<file path="src/rtl/sd_pkg.sv">
// Shared definitions for the bus-operation sequencer: opcodes, register
// codes, FSM state encoding, the control-output bundle and decode helpers.
package sd_pkg;

    localparam int OPW = 2;

    localparam logic [1:0] OP_NOP = 2'd0;
    localparam logic [1:0] OP_ADD = 2'd1;
    localparam logic [1:0] OP_SUB = 2'd2;
    localparam logic [1:0] OP_MOV = 2'd3;

    localparam logic [1:0] REG_A  = 2'd0;
    localparam logic [1:0] REG_B  = 2'd1;
    localparam logic [1:0] REG_C  = 2'd2;
    localparam logic [1:0] REG_AC = 2'd3;

    typedef enum logic [2:0] {
        ST_IDLE   = 3'd0,
        ST_LOAD_T = 3'd1,
        ST_EXEC   = 3'd2,
        ST_WRBACK = 3'd3,
        ST_MOVE   = 3'd4,
        ST_DONE   = 3'd5
    } state_e;

    // One bit per datapath control plus the retire/error flags.
    typedef struct packed {
        logic wa;
        logic wb;
        logic wc;
        logic wt;
        logic wac;
        logic ra;
        logic rb;
        logic rc;
        logic rac;
        logic s;
        logic r;
        logic fin;
        logic err;
    } ctrl_t;

    // Bus-drive enables {Ra, Rb, Rc, Rac} for a register select.
    function automatic logic [3:0] rd_dec(input logic [1:0] sel);
        logic [3:0] v;
        case (sel)
            REG_A:   v = 4'b1000;
            REG_B:   v = 4'b0100;
            REG_C:   v = 4'b0010;
            REG_AC:  v = 4'b0001;
            default: v = 4'b0000;
        endcase
        return v;
    endfunction

    // Write enables {Wa, Wb, Wc}; AC is only ever written by the ALU.
    function automatic logic [2:0] wr_dec(input logic [1:0] sel);
        logic [2:0] v;
        case (sel)
            REG_A:   v = 3'b100;
            REG_B:   v = 3'b010;
            REG_C:   v = 3'b001;
            default: v = 3'b000;
        endcase
        return v;
    endfunction

    // A MOV into AC, or onto itself, cannot be carried out on the bus.
    function automatic logic mov_illegal(input logic [1:0] src1, input logic [1:0] dst);
        return (dst == REG_AC) || (src1 == dst);
    endfunction

endpackage

</file>
<file path="src/rtl/cmd_fifo.sv">
// Synchronous command queue with occupancy count and reset flush.
// Depth must be a power of two so the pointers wrap naturally.
module cmd_fifo #(
    parameter int DW    = 8,
    parameter int DEPTH = 2
) (
    input  logic                       clk,
    input  logic                       reset,
    input  logic                       push,
    input  logic [DW-1:0]              push_data,
    input  logic                       pop,
    output logic [DW-1:0]              head,
    output logic                       empty,
    output logic [$clog2(DEPTH):0]     count
);
    localparam int AW = $clog2(DEPTH);

    logic [DW-1:0] mem_q [DEPTH];
    logic [AW-1:0] wr_ptr_q, wr_ptr_d;
    logic [AW-1:0] rd_ptr_q, rd_ptr_d;
    logic [AW:0]   count_q, count_d;
    logic          full_s;
    logic          do_push_s;
    logic          do_pop_s;

    assign full_s = (count_q == (AW+1)'(DEPTH));
    assign empty  = (count_q == '0);
    assign head   = mem_q[rd_ptr_q];
    assign count  = count_q;

    // Next pointers and occupancy; pushes while full and pops while empty are ignored.
    always_comb begin
        do_push_s = push && !full_s;
        do_pop_s  = pop && !empty;
        wr_ptr_d  = wr_ptr_q;
        rd_ptr_d  = rd_ptr_q;
        count_d   = count_q;
        if (do_push_s) begin
            wr_ptr_d = wr_ptr_q + AW'(1);
        end else begin
            wr_ptr_d = wr_ptr_q;
        end
        if (do_pop_s) begin
            rd_ptr_d = rd_ptr_q + AW'(1);
        end else begin
            rd_ptr_d = rd_ptr_q;
        end
        if (do_push_s && !do_pop_s) begin
            count_d = count_q + (AW+1)'(1);
        end else if (do_pop_s && !do_push_s) begin
            count_d = count_q - (AW+1)'(1);
        end else begin
            count_d = count_q;
        end
    end

    // Pointer and count state; reset flushes the queue.
    always_ff @(posedge clk or posedge reset) begin
        if (reset) begin
            wr_ptr_q <= '0;
            rd_ptr_q <= '0;
            count_q  <= '0;
        end else begin
            wr_ptr_q <= wr_ptr_d;
            rd_ptr_q <= rd_ptr_d;
            count_q  <= count_d;
        end
    end

    // Storage write; contents are don't-care until pushed, so no reset.
    always_ff @(posedge clk) begin
        if (do_push_s) begin
            mem_q[wr_ptr_q] <= push_data;
        end
    end

endmodule

</file>
<file path="src/rtl/bus_op_sequencer.sv">
// Command-driven sequencer for the shared-bus A/B/C/T/AC datapath.
// Commands enter a small queue and are expanded into per-cycle register
// read/write and ALU controls. Outputs are flops loaded from the decode of
// the next state, so they carry no combinational path from the inputs.
// Optional macro SEQ_ERR_EN: flag illegal MOVs on err during their DONE cycle.
module bus_op_sequencer
    import sd_pkg::*;
#(
    parameter int QDEPTH = 2,
    parameter int RW     = 2
) (
    input  logic          clk,
    input  logic          reset,
    input  logic          cmd_valid,
    output logic          cmd_ready,
    input  logic [1:0]    cmd_op,
    input  logic [RW-1:0] cmd_src1,
    input  logic [RW-1:0] cmd_src2,
    input  logic [RW-1:0] cmd_dst,
    output logic          Wa,
    output logic          Wb,
    output logic          Wc,
    output logic          Wt,
    output logic          Wac,
    output logic          Ra,
    output logic          Rb,
    output logic          Rc,
    output logic          Rac,
    output logic          S,
    output logic          R,
    output logic          busy,
    output logic          fin,
    output logic          err
);
    localparam int CW   = OPW + 3 * RW;
    localparam int CNTW = $clog2(QDEPTH) + 1;

    logic [CW-1:0]   head_s;
    logic [CNTW-1:0] count_s;
    logic            empty_s;
    logic            pop_s;

    state_e          state_q, state_d;
    logic [CW-1:0]   cmd_q, cmd_d;
    ctrl_t           ctrl_q, ctrl_d;

    logic [1:0]      head_op_s;
    logic [RW-1:0]   head_src1_s;
    logic [RW-1:0]   head_dst_s;
    logic [1:0]      cur_op_s;
    logic [RW-1:0]   cur_src1_s;
    logic [RW-1:0]   cur_src2_s;
    logic [RW-1:0]   cur_dst_s;

    cmd_fifo #(
        .DW    (CW),
        .DEPTH (QDEPTH)
    ) u_cmd_fifo (
        .clk       (clk),
        .reset     (reset),
        .push      (cmd_valid),
        .push_data ({cmd_op, cmd_src1, cmd_src2, cmd_dst}),
        .pop       (pop_s),
        .head      (head_s),
        .empty     (empty_s),
        .count     (count_s)
    );

    assign cmd_ready   = (count_s != CNTW'(QDEPTH));
    assign busy        = (state_q != ST_IDLE) || !empty_s;

    assign head_op_s   = head_s[CW-1 -: OPW];
    assign head_src1_s = head_s[3*RW-1 -: RW];
    assign head_dst_s  = head_s[RW-1:0];

    assign cur_op_s    = cmd_d[CW-1 -: OPW];
    assign cur_src1_s  = cmd_d[3*RW-1 -: RW];
    assign cur_src2_s  = cmd_d[2*RW-1 -: RW];
    assign cur_dst_s   = cmd_d[RW-1:0];

    // Next state and command latch; the queue head is taken only from IDLE.
    always_comb begin
        state_d = state_q;
        cmd_d   = cmd_q;
        pop_s   = 1'b0;
        case (state_q)
            ST_IDLE: begin
                if (!empty_s) begin
                    pop_s = 1'b1;
                    cmd_d = head_s;
                    case (head_op_s)
                        OP_NOP:  state_d = ST_DONE;
                        OP_MOV:  state_d = mov_illegal(head_src1_s, head_dst_s) ? ST_DONE : ST_MOVE;
                        default: state_d = ST_LOAD_T;
                    endcase
                end else begin
                    state_d = ST_IDLE;
                end
            end
            ST_LOAD_T: state_d = ST_EXEC;
            ST_EXEC:   state_d = ST_WRBACK;
            ST_WRBACK: state_d = ST_DONE;
            ST_MOVE:   state_d = ST_DONE;
            ST_DONE:   state_d = ST_IDLE;
            default:   state_d = ST_IDLE;
        endcase
    end

    // Control decode for the state about to be entered, using the command it will hold.
    always_comb begin
        ctrl_d = '0;
        case (state_d)
            ST_IDLE: begin
                ctrl_d = '0;
            end
            ST_LOAD_T: begin
                {ctrl_d.ra, ctrl_d.rb, ctrl_d.rc, ctrl_d.rac} = rd_dec(cur_src1_s);
                ctrl_d.wt = 1'b1;
            end
            ST_EXEC: begin
                {ctrl_d.ra, ctrl_d.rb, ctrl_d.rc, ctrl_d.rac} = rd_dec(cur_src2_s);
                ctrl_d.wac = 1'b1;
                if (cur_op_s == OP_SUB) begin
                    ctrl_d.r = 1'b1;
                end else begin
                    ctrl_d.s = 1'b1;
                end
            end
            ST_WRBACK: begin
                // A destination of AC already holds the result after EXEC.
                if (cur_dst_s != REG_AC) begin
                    ctrl_d.rac = 1'b1;
                    {ctrl_d.wa, ctrl_d.wb, ctrl_d.wc} = wr_dec(cur_dst_s);
                end else begin
                    ctrl_d = '0;
                end
            end
            ST_MOVE: begin
                {ctrl_d.ra, ctrl_d.rb, ctrl_d.rc, ctrl_d.rac} = rd_dec(cur_src1_s);
                {ctrl_d.wa, ctrl_d.wb, ctrl_d.wc} = wr_dec(cur_dst_s);
            end
            ST_DONE: begin
                ctrl_d.fin = 1'b1;
`ifdef SEQ_ERR_EN
                ctrl_d.err = (cur_op_s == OP_MOV) && mov_illegal(cur_src1_s, cur_dst_s);
`else
                ctrl_d.err = 1'b0;
`endif
            end
            default: begin
                ctrl_d = '0;
            end
        endcase
    end

    // FSM state, latched command and registered control outputs.
    always_ff @(posedge clk or posedge reset) begin
        if (reset) begin
            state_q <= ST_IDLE;
            cmd_q   <= '0;
            ctrl_q  <= '0;
        end else begin
            state_q <= state_d;
            cmd_q   <= cmd_d;
            ctrl_q  <= ctrl_d;
        end
    end

    assign Wa  = ctrl_q.wa;
    assign Wb  = ctrl_q.wb;
    assign Wc  = ctrl_q.wc;
    assign Wt  = ctrl_q.wt;
    assign Wac = ctrl_q.wac;
    assign Ra  = ctrl_q.ra;
    assign Rb  = ctrl_q.rb;
    assign Rc  = ctrl_q.rc;
    assign Rac = ctrl_q.rac;
    assign S   = ctrl_q.s;
    assign R   = ctrl_q.r;
    assign fin = ctrl_q.fin;
    assign err = ctrl_q.err;

endmodule
</file>
<file path="config.mk">
export PLATFORM = ihp-sg13g2
export DESIGN_NAME = bus_op_sequencer
export DESIGN_NICKNAME = d
export VERILOG_FILES = /design/src/rtl/sd_pkg.sv /design/src/rtl/cmd_fifo.sv /design/src/rtl/bus_op_sequencer.sv
export SDC_FILE = /design/constraint.sdc
export NUM_CORES = 1
export LEC_CHECK = 0
export BUFFER_PORTS_ARGS = -buffer_cell sg13g2_buf_2
export CAP_MARGIN = 5
export CORE_ASPECT_RATIO = 2
export CORE_MARGIN = 24
export CORE_UTILIZATION = 25
export CTS_CLUSTER_SIZE = 4
export DETAILED_ROUTE_END_ITERATION = 6
export GPL_TIMING_DRIVEN = 0
export PLACE_DENSITY = 0.37
export SYNTH_ARGS = -nofsm -noshare
export SYNTH_HDL_FRONTEND = slang
export SYNTH_SLANG_ARGS = --single-unit
export TNS_END_PERCENT = 50
</file>
<file path="constraint.sdc">
create_clock -name clk -period 2.8 [get_ports clk]
set_input_delay 0 -clock clk [delete_from_list [all_inputs] [get_ports clk]]
set_output_delay 0 -clock clk [all_outputs]
set_load 0.005 [all_outputs]
</file>
==> results of run 1 <==
## final timing paths
path	end	cells past startpoint
hold / removal	u_cmd_fifo.mem_q[0][6]	2
setup / recovery	Wc	7
hold reg to reg	cmd_q[6]	2
setup reg to reg	Wc	7
min in group asynchronous	cmd_q[0]	3
max in group asynchronous	Wc	4
## sequential cells by signal, indices dropped and copies added (netlist names)
signal and cells:
u_cmd_fifo.mem_q 16, cmd_q 6, state_q 3, u_cmd_fifo.count 2
R 1, Ra 1, Rac 1, Rb 1
Rc 1, S 1, Wa 1, Wac 1
Wb 1, Wc 1, Wt 1, fin 1
u_cmd_fifo.rd_ptr_q 1, u_cmd_fifo.wr_ptr_q 1
## synthesized netlist by cell type
master	n	share of area, %
or2_2	1	0.32
nor4_1	3	0.95
buf_4	1	0.42
and3_1	1	0.37
nor2_1	8	1.7
tiehi	1	0.21
nor3_1	5	1.3
nand2b_1	5	1.3
or3_1	1	0.37
dfrbpq_1	41	59
buf_8	3	2.1
a21oi_1	8	2.1
nor2b_1	5	1.3
a221oi_1	2	0.85
nor2_2	1	0.32
tielo	1	0.21
o21ai_1	10	2.6
nand3_1	7	1.9
or2_1	1	0.26
a21o_1	2	0.74
buf_1	4	0.85
mux2_1	20	11
xnor2_1	4	1.7
nand4_1	1	0.32
xor2_1	3	1.3
inv_1	8	1.3
nand2_1	10	2.1
nor3_2	1	0.48
mux2_2	6	3.5
## final cells by class
type | instances | share of cell area [%]
plain buffers | 8 | 2.83
tie cells | 17 | 3.05
repair buffers | 29 | 6.28
flip-flops and latches | 41 | 49.7
clock inverters | 7 | 0.943
inverters | 8 | 1.08
clock buffers | 9 | 5.25
multi-input cells | 105 | 30.9
## routing by layer
layer | vias up | track usage [%]
Metal5 | - | 0
Metal1 | 694 | -
Metal2 | 550 | 9.80
Metal4 | 0 | 0.183
Metal3 | 11 | 4.08
## power by group through the flow
stage	Combinational (mW)	Clock [mW]	Sequential, mW
floorplan	0.580	0	1.25
global placement	0.753	0	1.27
detailed placement	0.772	0	1.28
CTS	0.775	0.418	1.27
global route	0.849	0.437	1.29
finish	0.760	0.405	1.27
## logic make-up (layout without fill, tap and decap cells)
kind of cell	count (synthesis)	after routing
AND/OR/NAND/NOR	50	50
flip-flops	41	41
multiplexers	26	26
AO/OA/AOI/OAI	22	22
buffers and inverters	16	61
XOR/XNOR	7	7
other	2	17
==> results by group, run 1 <==
Die
  • Number of tapcells: 0
  • Die height: around 210 µm
  • Initial Util: around 26%
  • Die area: roughly 28000 µm²
  • Core box area: roughly 13000 µm²
  • I/O pin count: 26
  • Die W: between 100 and 150 µm
  • # rows: 43

STA
  • Skew final: just over 4 ps
  • Final Slew Violations: 0
  • Tcrit/Tclk final: between 50% and 60%
  • Worst hold slack: roughly 21 ps
  • Post-route minimum period: about 1400 ps
  • Slew HR: about nine tenths
  • Final Hold Viols: 0
  • Finish-stage setup viols: 0
  • Pins over their fanout limit: 0
  • Max Clk Rate: 714 MHz
  • RSZ-0062 raised after global routing: false
  • Worst-margin pin slew: ~300 ps
  • Worst Slack Setup Final: 1400 ps
  • Setup TNS: 0 ps

Global route
  • Tot GR Track Use: under 10%
  • Initial antenna violation count: 0
  • Grt ovf: 0
  • First-pass GRT wire length: ~9600 µm
  • Vias in the first global route: 1362
  • Largest net degree at the start of global routing: 9

Clock tree
  • Clock root buffer: buf_8
  • Post-CTS Setup Bufs: 0
  • Clk slew on worst S/H paths: roughly 30 ps
  • CTS Sinks: 41
  • Hold Buf Count CTS: 0
  • Cts bufs inserted: 9
  • Max H-tree Level: 3
  • Post_cts resized: 0
  • Max Root-Sink Buffers: 2
  • Worst-skew pair later-pin latency: roughly 180 ps
  • CTS tree: done

Yosys
  • Yosys warnings: 1
  • Synth Cell Area: 3430 µm²
  • Post-synthesis mux area share: around 14%
  • Simple-gate area share of the yosys netlist: between 10% and 20%
  • FF+latch count, synth: 41
  • Compound-gate portion of the synthesized area: roughly 6.3%
  • Post-synthesis sequential area ratio: 58.6%
  • XOR/XNOR Fraction of Synth Area: under 10%
  • Distinct cells, synth: 29
  • Average size of a mapped cell: 20.9 µm²
  • Main combinational cell family by area after synthesis: multiplexers
  • Gate count of the mapped netlist: around 160

Power
  • Switch share: between 20% and 30%
  • Leakage power: between 600 and 700 nW
  • Peak supply drop: between 0.002 and 0.0025 V
  • Clock power share: roughly 17%
  • Part of the power in combinational logic: about 31%
  • Power Internal: ~1.8 mW
  • Power Density: around 600 nW/µm²
  • Seq pwr share: a little over half
  • Total power: 2.43 mW
  • Psw: approximately 0.63 mW

Run
  • Max_cap viols: 0

Place
  • Pre-CTS setup slack: about 1400 ps
  • Placed Instances: approximately 210
  • Placed cell area: approximately 3800 µm²
  • HPWL Detailed: 5000 µm
  • RD Place Congestion: between 0.5 and 0.6
  • IO Port Bufs: 24

Layout
  • Share of layout cells above drive strength 1: roughly a fifth
  • Nets: between 200 and 250
  • Diodes inserted: 0
  • Leading cell type in the layout, fill and taps excluded: dfrbpq_1
  • Final Util: about 30%
  • Area Overhead vs Synth: 17.9%
  • Fin area: approximately 4000 µm²
  • Register area: approximately 2000 µm²
  • Fillers: just over 900
  • Fin cells: between 200 and 250
  • Area of the multi-input gates: approximately 1200 µm²
  • Most frequent cells in the layout: dfrbpq_1, buf_2, mux2_1

Critical path
  • Worst setup SP type: flip-flop
  • Critical Path End Type: flip-flop
  • CP peak stage delay: between 200 and 250 ps
  • Worst Setup SP: u_cmd_fifo.rd_ptr_q
  • Worst path top cell family by delay: simple AND/OR/NAND/NOR gates
  • Critical R2R Launch: u_cmd_fifo.rd_ptr_q
  • WP buf/inv: 3
  • Crit-path most repeated cell: buf_8
  • CP max stage cell: a221oi_1
  • Crit path DAT: ~1400 ps
  • Worst Path Max Fanout: 8
  • CP Cell Sequence: buf_8 > buf_8 > buf_1 > nand3_1 > a221oi_1 > nor3_1 > nor4_1
  • Reg2reg setup slack: ~1400 ps
  • Critical path class: flip-flop to flip-flop
  • CP Data Required Time: about 2800 ps

Drt
  • Final WL: ~6300 µm
  • Residual DRC count: 0
  • Vias: 1255
  • DR top layer: Metal4
  • First-pass DRT Iterations: 4
  • Antenna Violating Nets Remaining: 0
  • DRT iter0 DRCs: between 60 and 70
  • Metal2 wire length: 3820 µm
  • Routed length on Metal3: roughly 2300 µm
  • DR vias/cell: 5.60
  • Routed Metal4 length: between 100 and 150 µm
  • DR WL/cell: 27.9 µm

Outcome
  • Status: complete, no violations

Min path
  • Worst hold path startpoint: cmd_op[0]
  • Worst hold path class: input pin to flip-flop
(Power assumes the default switching activity.)
==> run 2: changes to the inputs <==
Clock period 2.8 ns to 1.4 ns, I/O delays scaled along.
==> results by group, run 2 (synthesized netlist as in run 1, its figures left out) <==
Die
  • Die area: 27900 µm² (unchanged)
  • Core box area: 13400 µm² (unchanged)
  • Die W: 131 µm (unchanged)
  • # rows: 43 (unchanged)
  • I/O pin count: 26 (unchanged)
  • Die height: 214 µm (unchanged)
  • Number of tapcells: 0 (unchanged)
  • Initial Util: 25.6% (unchanged)

Min path
  • Worst hold path class: input pin to flip-flop (unchanged)
  • Worst hold path startpoint: cmd_op[0] (unchanged)

Critical path
  • Critical path class: flip-flop to flip-flop (unchanged)
  • Reg2reg setup slack: 120 ps (was 1400 ps)
  • Critical Path Stages: 8 (was 7)
  • CP max stage cell: dfrbpq_1 (was a221oi_1)
  • CP Cell Sequence: buf_8 > buf_8 > buf_2 > nand3_1 > a221oi_1 > buf_2 > nor3_2 > nor4_1 (was buf_8 > buf_8 > buf_1 > nand3_1 > a221oi_1 > nor3_1 > nor4_1)
  • WP buf/inv: 4 (was 3)
  • Worst Setup SP: u_cmd_fifo.rd_ptr_q (unchanged)
  • Worst path top cell family by delay: buffers and inverters (was simple AND/OR/NAND/NOR gates)
  • Crit path DAT: 1300 ps (was 1420 ps)
  • Critical R2R Launch: u_cmd_fifo.rd_ptr_q (unchanged)
  • Worst setup SP type: flip-flop (unchanged)
  • Worst Path Max Fanout: 8 (unchanged)
  • Critical Path End Type: flip-flop (unchanged)
  • Crit Reg-Reg Endpoint: Wc (unchanged)
  • CP peak stage delay: 190 ps (was 240 ps)
  • CP Data Required Time: 1420 ps (was 2820 ps)
  • End point of the critical path: Wc (unchanged)
  • Worst r2r path cells: 8 (was 7)

Place
  • HPWL Detailed: 5000 µm (unchanged)
  • RD Place Congestion: 0.509 (unchanged)
  • IO Port Bufs: 24 (unchanged)

Global route
  • First-pass GRT wire length: 9650 µm (was 9630 µm)
  • Metal4 GRT Util: 0.183% (unchanged)
  • Grt Metal2 use: 9.83% (was 9.80%)
  • Vias in the first global route: 1365 (was 1362)
  • Initial antenna violation count: 0 (unchanged)
  • Grt ovf: 0 (unchanged)
  • Largest net degree at the start of global routing: 9 (unchanged)
  • GR peak layer: Metal2 (unchanged)
  • Metal3 usage: 4.08% (unchanged)
  • Tot GR Track Use: 3.33% (was 3.32%)

Layout
  • Top Registers: u_cmd_fifo.mem_q x16, cmd_q x6, state_q x3 (unchanged)
  • Largest register FFs: 16 (unchanged)
  • Share of layout cells above drive strength 1: 22.1% (was 20.5%)
  • Diodes inserted: 0 (unchanged)
  • Fillers: 917 (was 916)
  • Nets: 232 (was 230)
  • Leading cell type in the layout, fill and taps excluded: dfrbpq_1 (unchanged)
  • Area Overhead vs Synth: 18.7% (was 17.9%)
  • Most frequent cells in the layout: dfrbpq_1, buf_2, mux2_1 (unchanged)
  • Top reg by flops: u_cmd_fifo.mem_q (unchanged)

Clock tree
  • CTS tree: done (unchanged)
  • Max Root-Sink Buffers: 2 (unchanged)
  • Clk slew on worst S/H paths: 30 ps (about the same)
  • Max H-tree Level: 3 (unchanged)
  • Worst-skew pair later-pin latency: 180 ps (about the same)
  • CTS Sinks: 41 (unchanged)
  • Hold Buf Count CTS: 0 (unchanged)
  • Cts bufs inserted: 9 (unchanged)
  • Clock root buffer: buf_8 (unchanged)

Drt
  • DR vias/cell: 5.65 (was 5.60)
  • Vias: 1276 (was 1255)
  • DR WL/cell: 27.9 µm (about the same)
  • DRT iter0 DRCs: 49 (was 68)
  • First-pass DRT Iterations: 4 (unchanged)
  • Residual DRC count: 0 (unchanged)
  • Antenna Violating Nets Remaining: 0 (unchanged)
  • Final WL: 6310 µm (was 6260 µm)

STA
  • Final Hold Viols: 0 (unchanged)
  • Worst-margin pin slew: 294 ps (about the same)
  • Slew HR: 88.3% (about the same)
  • Max Clk Rate: 778 MHz (was 714 MHz)
  • RSZ-0062 raised after global routing: false (unchanged)
  • Pins over their fanout limit: 0 (unchanged)
  • Tcrit/Tclk final: 91.8% (was 50.0%)
  • Final Slew Violations: 0 (unchanged)
  • Post-route minimum period: 1280 ps (was 1400 ps)
  • Setup TNS: 0 ps (unchanged)
  • Finish-stage setup viols: 0 (unchanged)
  • Skew final: 3.91 ps (was 4.05 ps)

Run
  • Max_cap viols: 0 (unchanged)

Outcome
  • Status: complete, no violations (unchanged)

Power
  • Power Density: 1200 nW/µm² (was 602 nW/µm²)
  • Peak supply drop: 0.00424 V (was 0.00212 V)
  • Total power: 4.90 mW (was 2.43 mW)
  • Leakage power: 599 nW (was 601 nW)
-- run 2: cell type report --
cell class / instances / area (µm²) / share of cell area (%)
Buffer: 8 / 114 / 2.81
Clock buffer: 9 / 212 / 5.22
Clock inverter: 7 / 38.1 / 0.936
Inverter: 8 / 43.5 / 1.07
Multi-Input combinational cell: 105 / 1260 / 30.9
Sequential cell: 41 / 2010 / 49.4
Tie cell: 17 / 123 / 3.03
Timing Repair Buffer: 31 / 274 / 6.73
-- run 2: worst min path at each step --
| stage | end | cells past startpoint |
|---|---|---|
| finish | u_cmd_fifo.mem_q[0][6] | 2 |
| global route | u_cmd_fifo.mem_q[0][6] | 2 |
| CTS | u_cmd_fifo.mem_q[0][3] | 2 |
| detailed placement | u_cmd_fifo.mem_q[0][3] | 2 |
| global placement | u_cmd_fifo.mem_q[0][4] | 2 |
| floorplan | u_cmd_fifo.mem_q[0][0] | 1 |
-- run 2: stage by stage --
stage	util, %	cell area, µm²	setup WS (ps)	hold slack, ps	cells
finish	30.3	4070	115	20.8	226
global route	30.3	4070	9.54	6.27	226
CTS	30.1	4040	54.4	5.90	224
detailed placement	28.3	3790	-3.20	200	208
global placement	28.0	3760	181	201	203
floorplan	-	3540	342	129	179
-- run 2: routing by layer --
| layer | vias to the layer above | wire length, µm | part of all wire, % |
|---|---|---|---|
| Metal5 | - | 0 | 0 |
| Metal3 | 15 | 2330 | 37 |
| Metal2 | 566 | 3860 | 61 |
| Metal4 | 0 | 123 | 1.9 |
| Metal1 | 695 | - | - |
-- run 2: what timing repair did --
action                     in CTS  in global routing
resized for setup               1                  1
pin swaps                       1                  2
setup buffers                   0                  2
setup endpoints to repair       2                  4
-- run 2: report_power, final --
| part | switching (mW) | internal, mW |
|---|---|---|
| clock | 0.325 | 0.487 |
| sequential | 0.212 | 2.33 |
| combinational | 0.725 | 0.821 |
==> run 3: changes to the inputs <==
Settings changed: SYNTH_HIERARCHICAL set to 1.
==> results by group, run 3 <==
Outcome
  • Status: complete, no violations (unchanged)

Die
  • Number of tapcells: 0 (unchanged)
  • Core box area: 13600 µm² (was 13400 µm²)
  • Die height: 215 µm (was 214 µm)
  • # rows: 43 (unchanged)
  • I/O pin count: 26 (unchanged)
  • Initial Util: 25.7% (was 25.6%)
  • Die area: 28300 µm² (was 27900 µm²)
  • Die W: 132 µm (was 131 µm)

Yosys
  • Largest cells by area after synthesis: dfrbpq_1, mux2_1, o21ai_1, a21oi_1, nor2_1 (was dfrbpq_1, mux2_1, mux2_2, o21ai_1, a21oi_1)
  • Post-synth top area cell: dfrbpq_1 (unchanged)
  • FF+latch count, synth: 41 (unchanged)
  • Post-synthesis sequential area ratio: 57.5% (was 58.6%)
  • Distinct cells, synth: 31 (was 29)
  • List of most frequent post-synthesis cells: dfrbpq_1, mux2_1, o21ai_1, inv_1 (was dfrbpq_1, mux2_1, nand2_1, o21ai_1)
  • Synth Cell Area: 3490 µm² (was 3430 µm²)
  • Yosys top cell area share: 57.5% (was 58.6%)
  • Yosys warnings: 4 (was 1)
  • Average size of a mapped cell: 20.3 µm² (was 20.9 µm²)
  • Gate count of the mapped netlist: 172 (was 164)
  • Count leader, synth: dfrbpq_1 (unchanged)
  • Synth Flop Type: dfrbpq_1 (unchanged)

Drt
  • First-pass DRT Iterations: 4 (unchanged)
  • DRT iter0 DRCs: 51 (was 49)
  • Antenna Violating Nets Remaining: 0 (unchanged)
  • Routed Metal4 length: 157 µm (was 123 µm)
  • DR WL/cell: 26.9 µm (was 27.9 µm)
  • Residual DRC count: 0 (unchanged)
  • DR vias/cell: 5.55 (was 5.65)
  • Routed length on Metal3: 2540 µm (was 2330 µm)
  • Final WL: 6420 µm (was 6310 µm)
  • Metal2 wire length: 3730 µm (was 3860 µm)
  • Vias: 1327 (was 1276)

Layout
  • Largest register FFs: 16 (unchanged)
  • Share of layout cells above drive strength 1: 21.3% (was 22.1%)
  • Fillers: 936 (was 917)
  • Top reg by flops: u_cmd_fifo/mem_q (was u_cmd_fifo.mem_q)
  • Diodes inserted: 0 (unchanged)
  • Area Overhead vs Synth: 19.6% (was 18.7%)
  • Leading cell type in the layout, fill and taps excluded: dfrbpq_1 (unchanged)
  • Most frequent cells in the layout: dfrbpq_1, buf_2, mux2_1 (unchanged)
  • Nets: 245 (was 232)
  • Top Registers: u_cmd_fifo/mem_q x16, cmd_q x6, state_q x3 (was u_cmd_fifo.mem_q x16, cmd_q x6, state_q x3)

Clock tree
  • Max Root-Sink Buffers: 2 (unchanged)
  • Worst-skew pair later-pin latency: 180 ps (about the same)
  • Max H-tree Level: 3 (unchanged)
  • Cts bufs inserted: 9 (unchanged)
  • Clk slew on worst S/H paths: 30 ps (about the same)
  • CTS Sinks: 41 (unchanged)
  • Clock root buffer: buf_8 (unchanged)
  • Hold Buf Count CTS: 0 (unchanged)
  • CTS tree: done (unchanged)

Critical path
  • Worst setup SP type: flip-flop (unchanged)
  • Crit-path most repeated cell: buf_2
  • Critical path class: flip-flop to flip-flop (unchanged)
  • CP peak stage delay: 220 ps (was 190 ps)
  • Critical Path End Type: flip-flop (unchanged)
  • CP max stage cell: mux2_2 (was dfrbpq_1)
  • Crit path DAT: 1340 ps (was 1300 ps)
  • Worst Path Max Fanout: 8 (unchanged)
  • CP Data Required Time: 1440 ps (was 1420 ps)
  • CP Cell Sequence: buf_2 > nor2_2 > nor4_2 > buf_2 > mux2_2 > or3_2 > o21ai_1 (was buf_8 > buf_8 > buf_2 > nand3_1 > a221oi_1 > buf_2 > nor3_2 > nor4_1)

STA
  • Final Hold Viols: 0 (unchanged)
  • Skew final: 5.42 ps (was 3.91 ps)
  • Worst hold slack: 20.3 ps (was 20.8 ps)
  • Final Slew Violations: 0 (unchanged)
  • Worst-margin pin slew: 419 ps (was 294 ps)
  • Max Clk Rate: 769 MHz (was 778 MHz)
  • Worst Slack Setup Final: 99.5 ps (was 115 ps)
  • Post-route minimum period: 1300 ps (was 1280 ps)
  • Setup TNS: 0 ps (unchanged)
  • Pins over their fanout limit: 0 (unchanged)
  • Finish-stage setup viols: 0 (unchanged)
  • Slew HR: 83.3% (was 88.3%)
  • Tcrit/Tclk final: 92.9% (was 91.8%)
  • RSZ-0062 raised after global routing: false (unchanged)

Power
  • Power Density: 1200 nW/µm² (about the same)
  • Leakage power: 600 nW (was 599 nW)
  • Peak supply drop: 0.00528 V (was 0.00424 V)

Global route
  • Tot GR Track Use: 3.40% (was 3.33%)
  • Grt ovf: 0 (unchanged)
  • Vias in the first global route: 1467 (was 1365)
  • Largest net degree at the start of global routing: 9 (unchanged)
  • First-pass GRT wire length: 9910 µm (was 9650 µm)
  • Initial antenna violation count: 0 (unchanged)

Run
  • Max_cap viols: 0 (unchanged)

Place
  • IO Port Bufs: 24 (unchanged)
  • HPWL Detailed: 4900 µm (was 5000 µm)
  • Pre-CTS setup slack: -319 ps (was -3.20 ps)
  • RD Place Congestion: 0.491 (was 0.509)

Min path
  • Worst hold path class: input pin to flip-flop (unchanged)
## run 3: changes by cell type in the layout (fill, tap and decap cells not counted), sizes merged, moves of 3 or more
cell	before	now
mux2	26	29
inv	15	18
nand3	7	4
nor3	6	3
buf	48	51
nand3b	0	3
and2	0	3
## run 3: kinds of logic after synthesis
logic type / synth area share [%]
and+or+nand+nor: 14.1
other: 0.416
AOI/OAI and AO/OA: 7.17
xor gates and xnor gates: 2.08
buffers and inverters: 3.48
DFF: 57.5
muxes: 15.2
## run 3: worst max-delay path: cells and delay by family (launching register included)
| family | cells | cell delay [ps] |
|---|---|---|
| compound gates | 1 | 50 |
| mux | 1 | 220 |
| simple gates | 3 | 430 |
| flops | 1 | 180 |
| buf+inv | 2 | 270 |
## run 3: per-stage QoR
step | instances | util [%] | power [mW] | instance area [µm²]
2_1_floorplan | 187 | - | 3.69 | 3600
3_3_place_gp | 211 | 28.1 | 4.16 | 3820
3_5_place_dp | 219 | 28.6 | 4.18 | 3880
4_1_cts | 240 | 30.8 | 5.08 | 4180
5_1_grt | 239 | 30.8 | 5.37 | 4180
6_report | 239 | 30.8 | 5.03 | 4180
## run 3: repair_timing
item / CTS / global route
gates resized for setup: 4 / 4
cloned: 0 / 0
setup buffers: 5 / 1
pin swaps: 1 / 1
endpoints found under the setup margin: 19 / 8
## run 3: per-layer routing
metal   track usage [%]  part of all wire, %
Metal2             9.17                   58
Metal3             4.74                   40
Metal4            0.281                  2.4
Metal5                0                    0
## run 3: power breakdown
part | total, mW | switching, mW | internal (mW)
clock network | 0.813 | 0.325 | 0.487
logic | 1.69 | 0.803 | 0.883
registers | 2.53 | 0.192 | 2.33
total | 5.03 | 1.32 | 3.70
## run 3: layout make-up
| class | count | area (µm²) | share of cell area (%) |
|---|---|---|---|
| Inverter | 11 | 59.9 | 1.43 |
| Buffer | 4 | 47.2 | 1.13 |
| Sequential cell | 41 | 2010 | 48.1 |
| Tie cell | 17 | 123 | 2.95 |
| Multi-Input combinational cell | 112 | 1360 | 32.4 |
| Clock inverter | 7 | 38.1 | 0.912 |
| Clock buffer | 9 | 212 | 5.08 |
| Timing Repair Buffer | 38 | 334 | 7.99 |
## run 3: worst paths after layout
check / slack [ps] / depth (start not counted) / from / end
max: 100 / 7 / u_cmd_fifo/count[0] / Ra
min: 20 / 2 / cmd_dst[1] / u_cmd_fifo/mem_q[1][1]
max reg2reg: 100 / 7 / u_cmd_fifo/count[0] / Ra
min reg2reg: 290 / 1 / cmd_q[7] / S
max in group asynchronous: 900 / 4 / reset / state_q[0]
min in group asynchronous: 130 / 2 / reset / u_cmd_fifo/wr_ptr_q
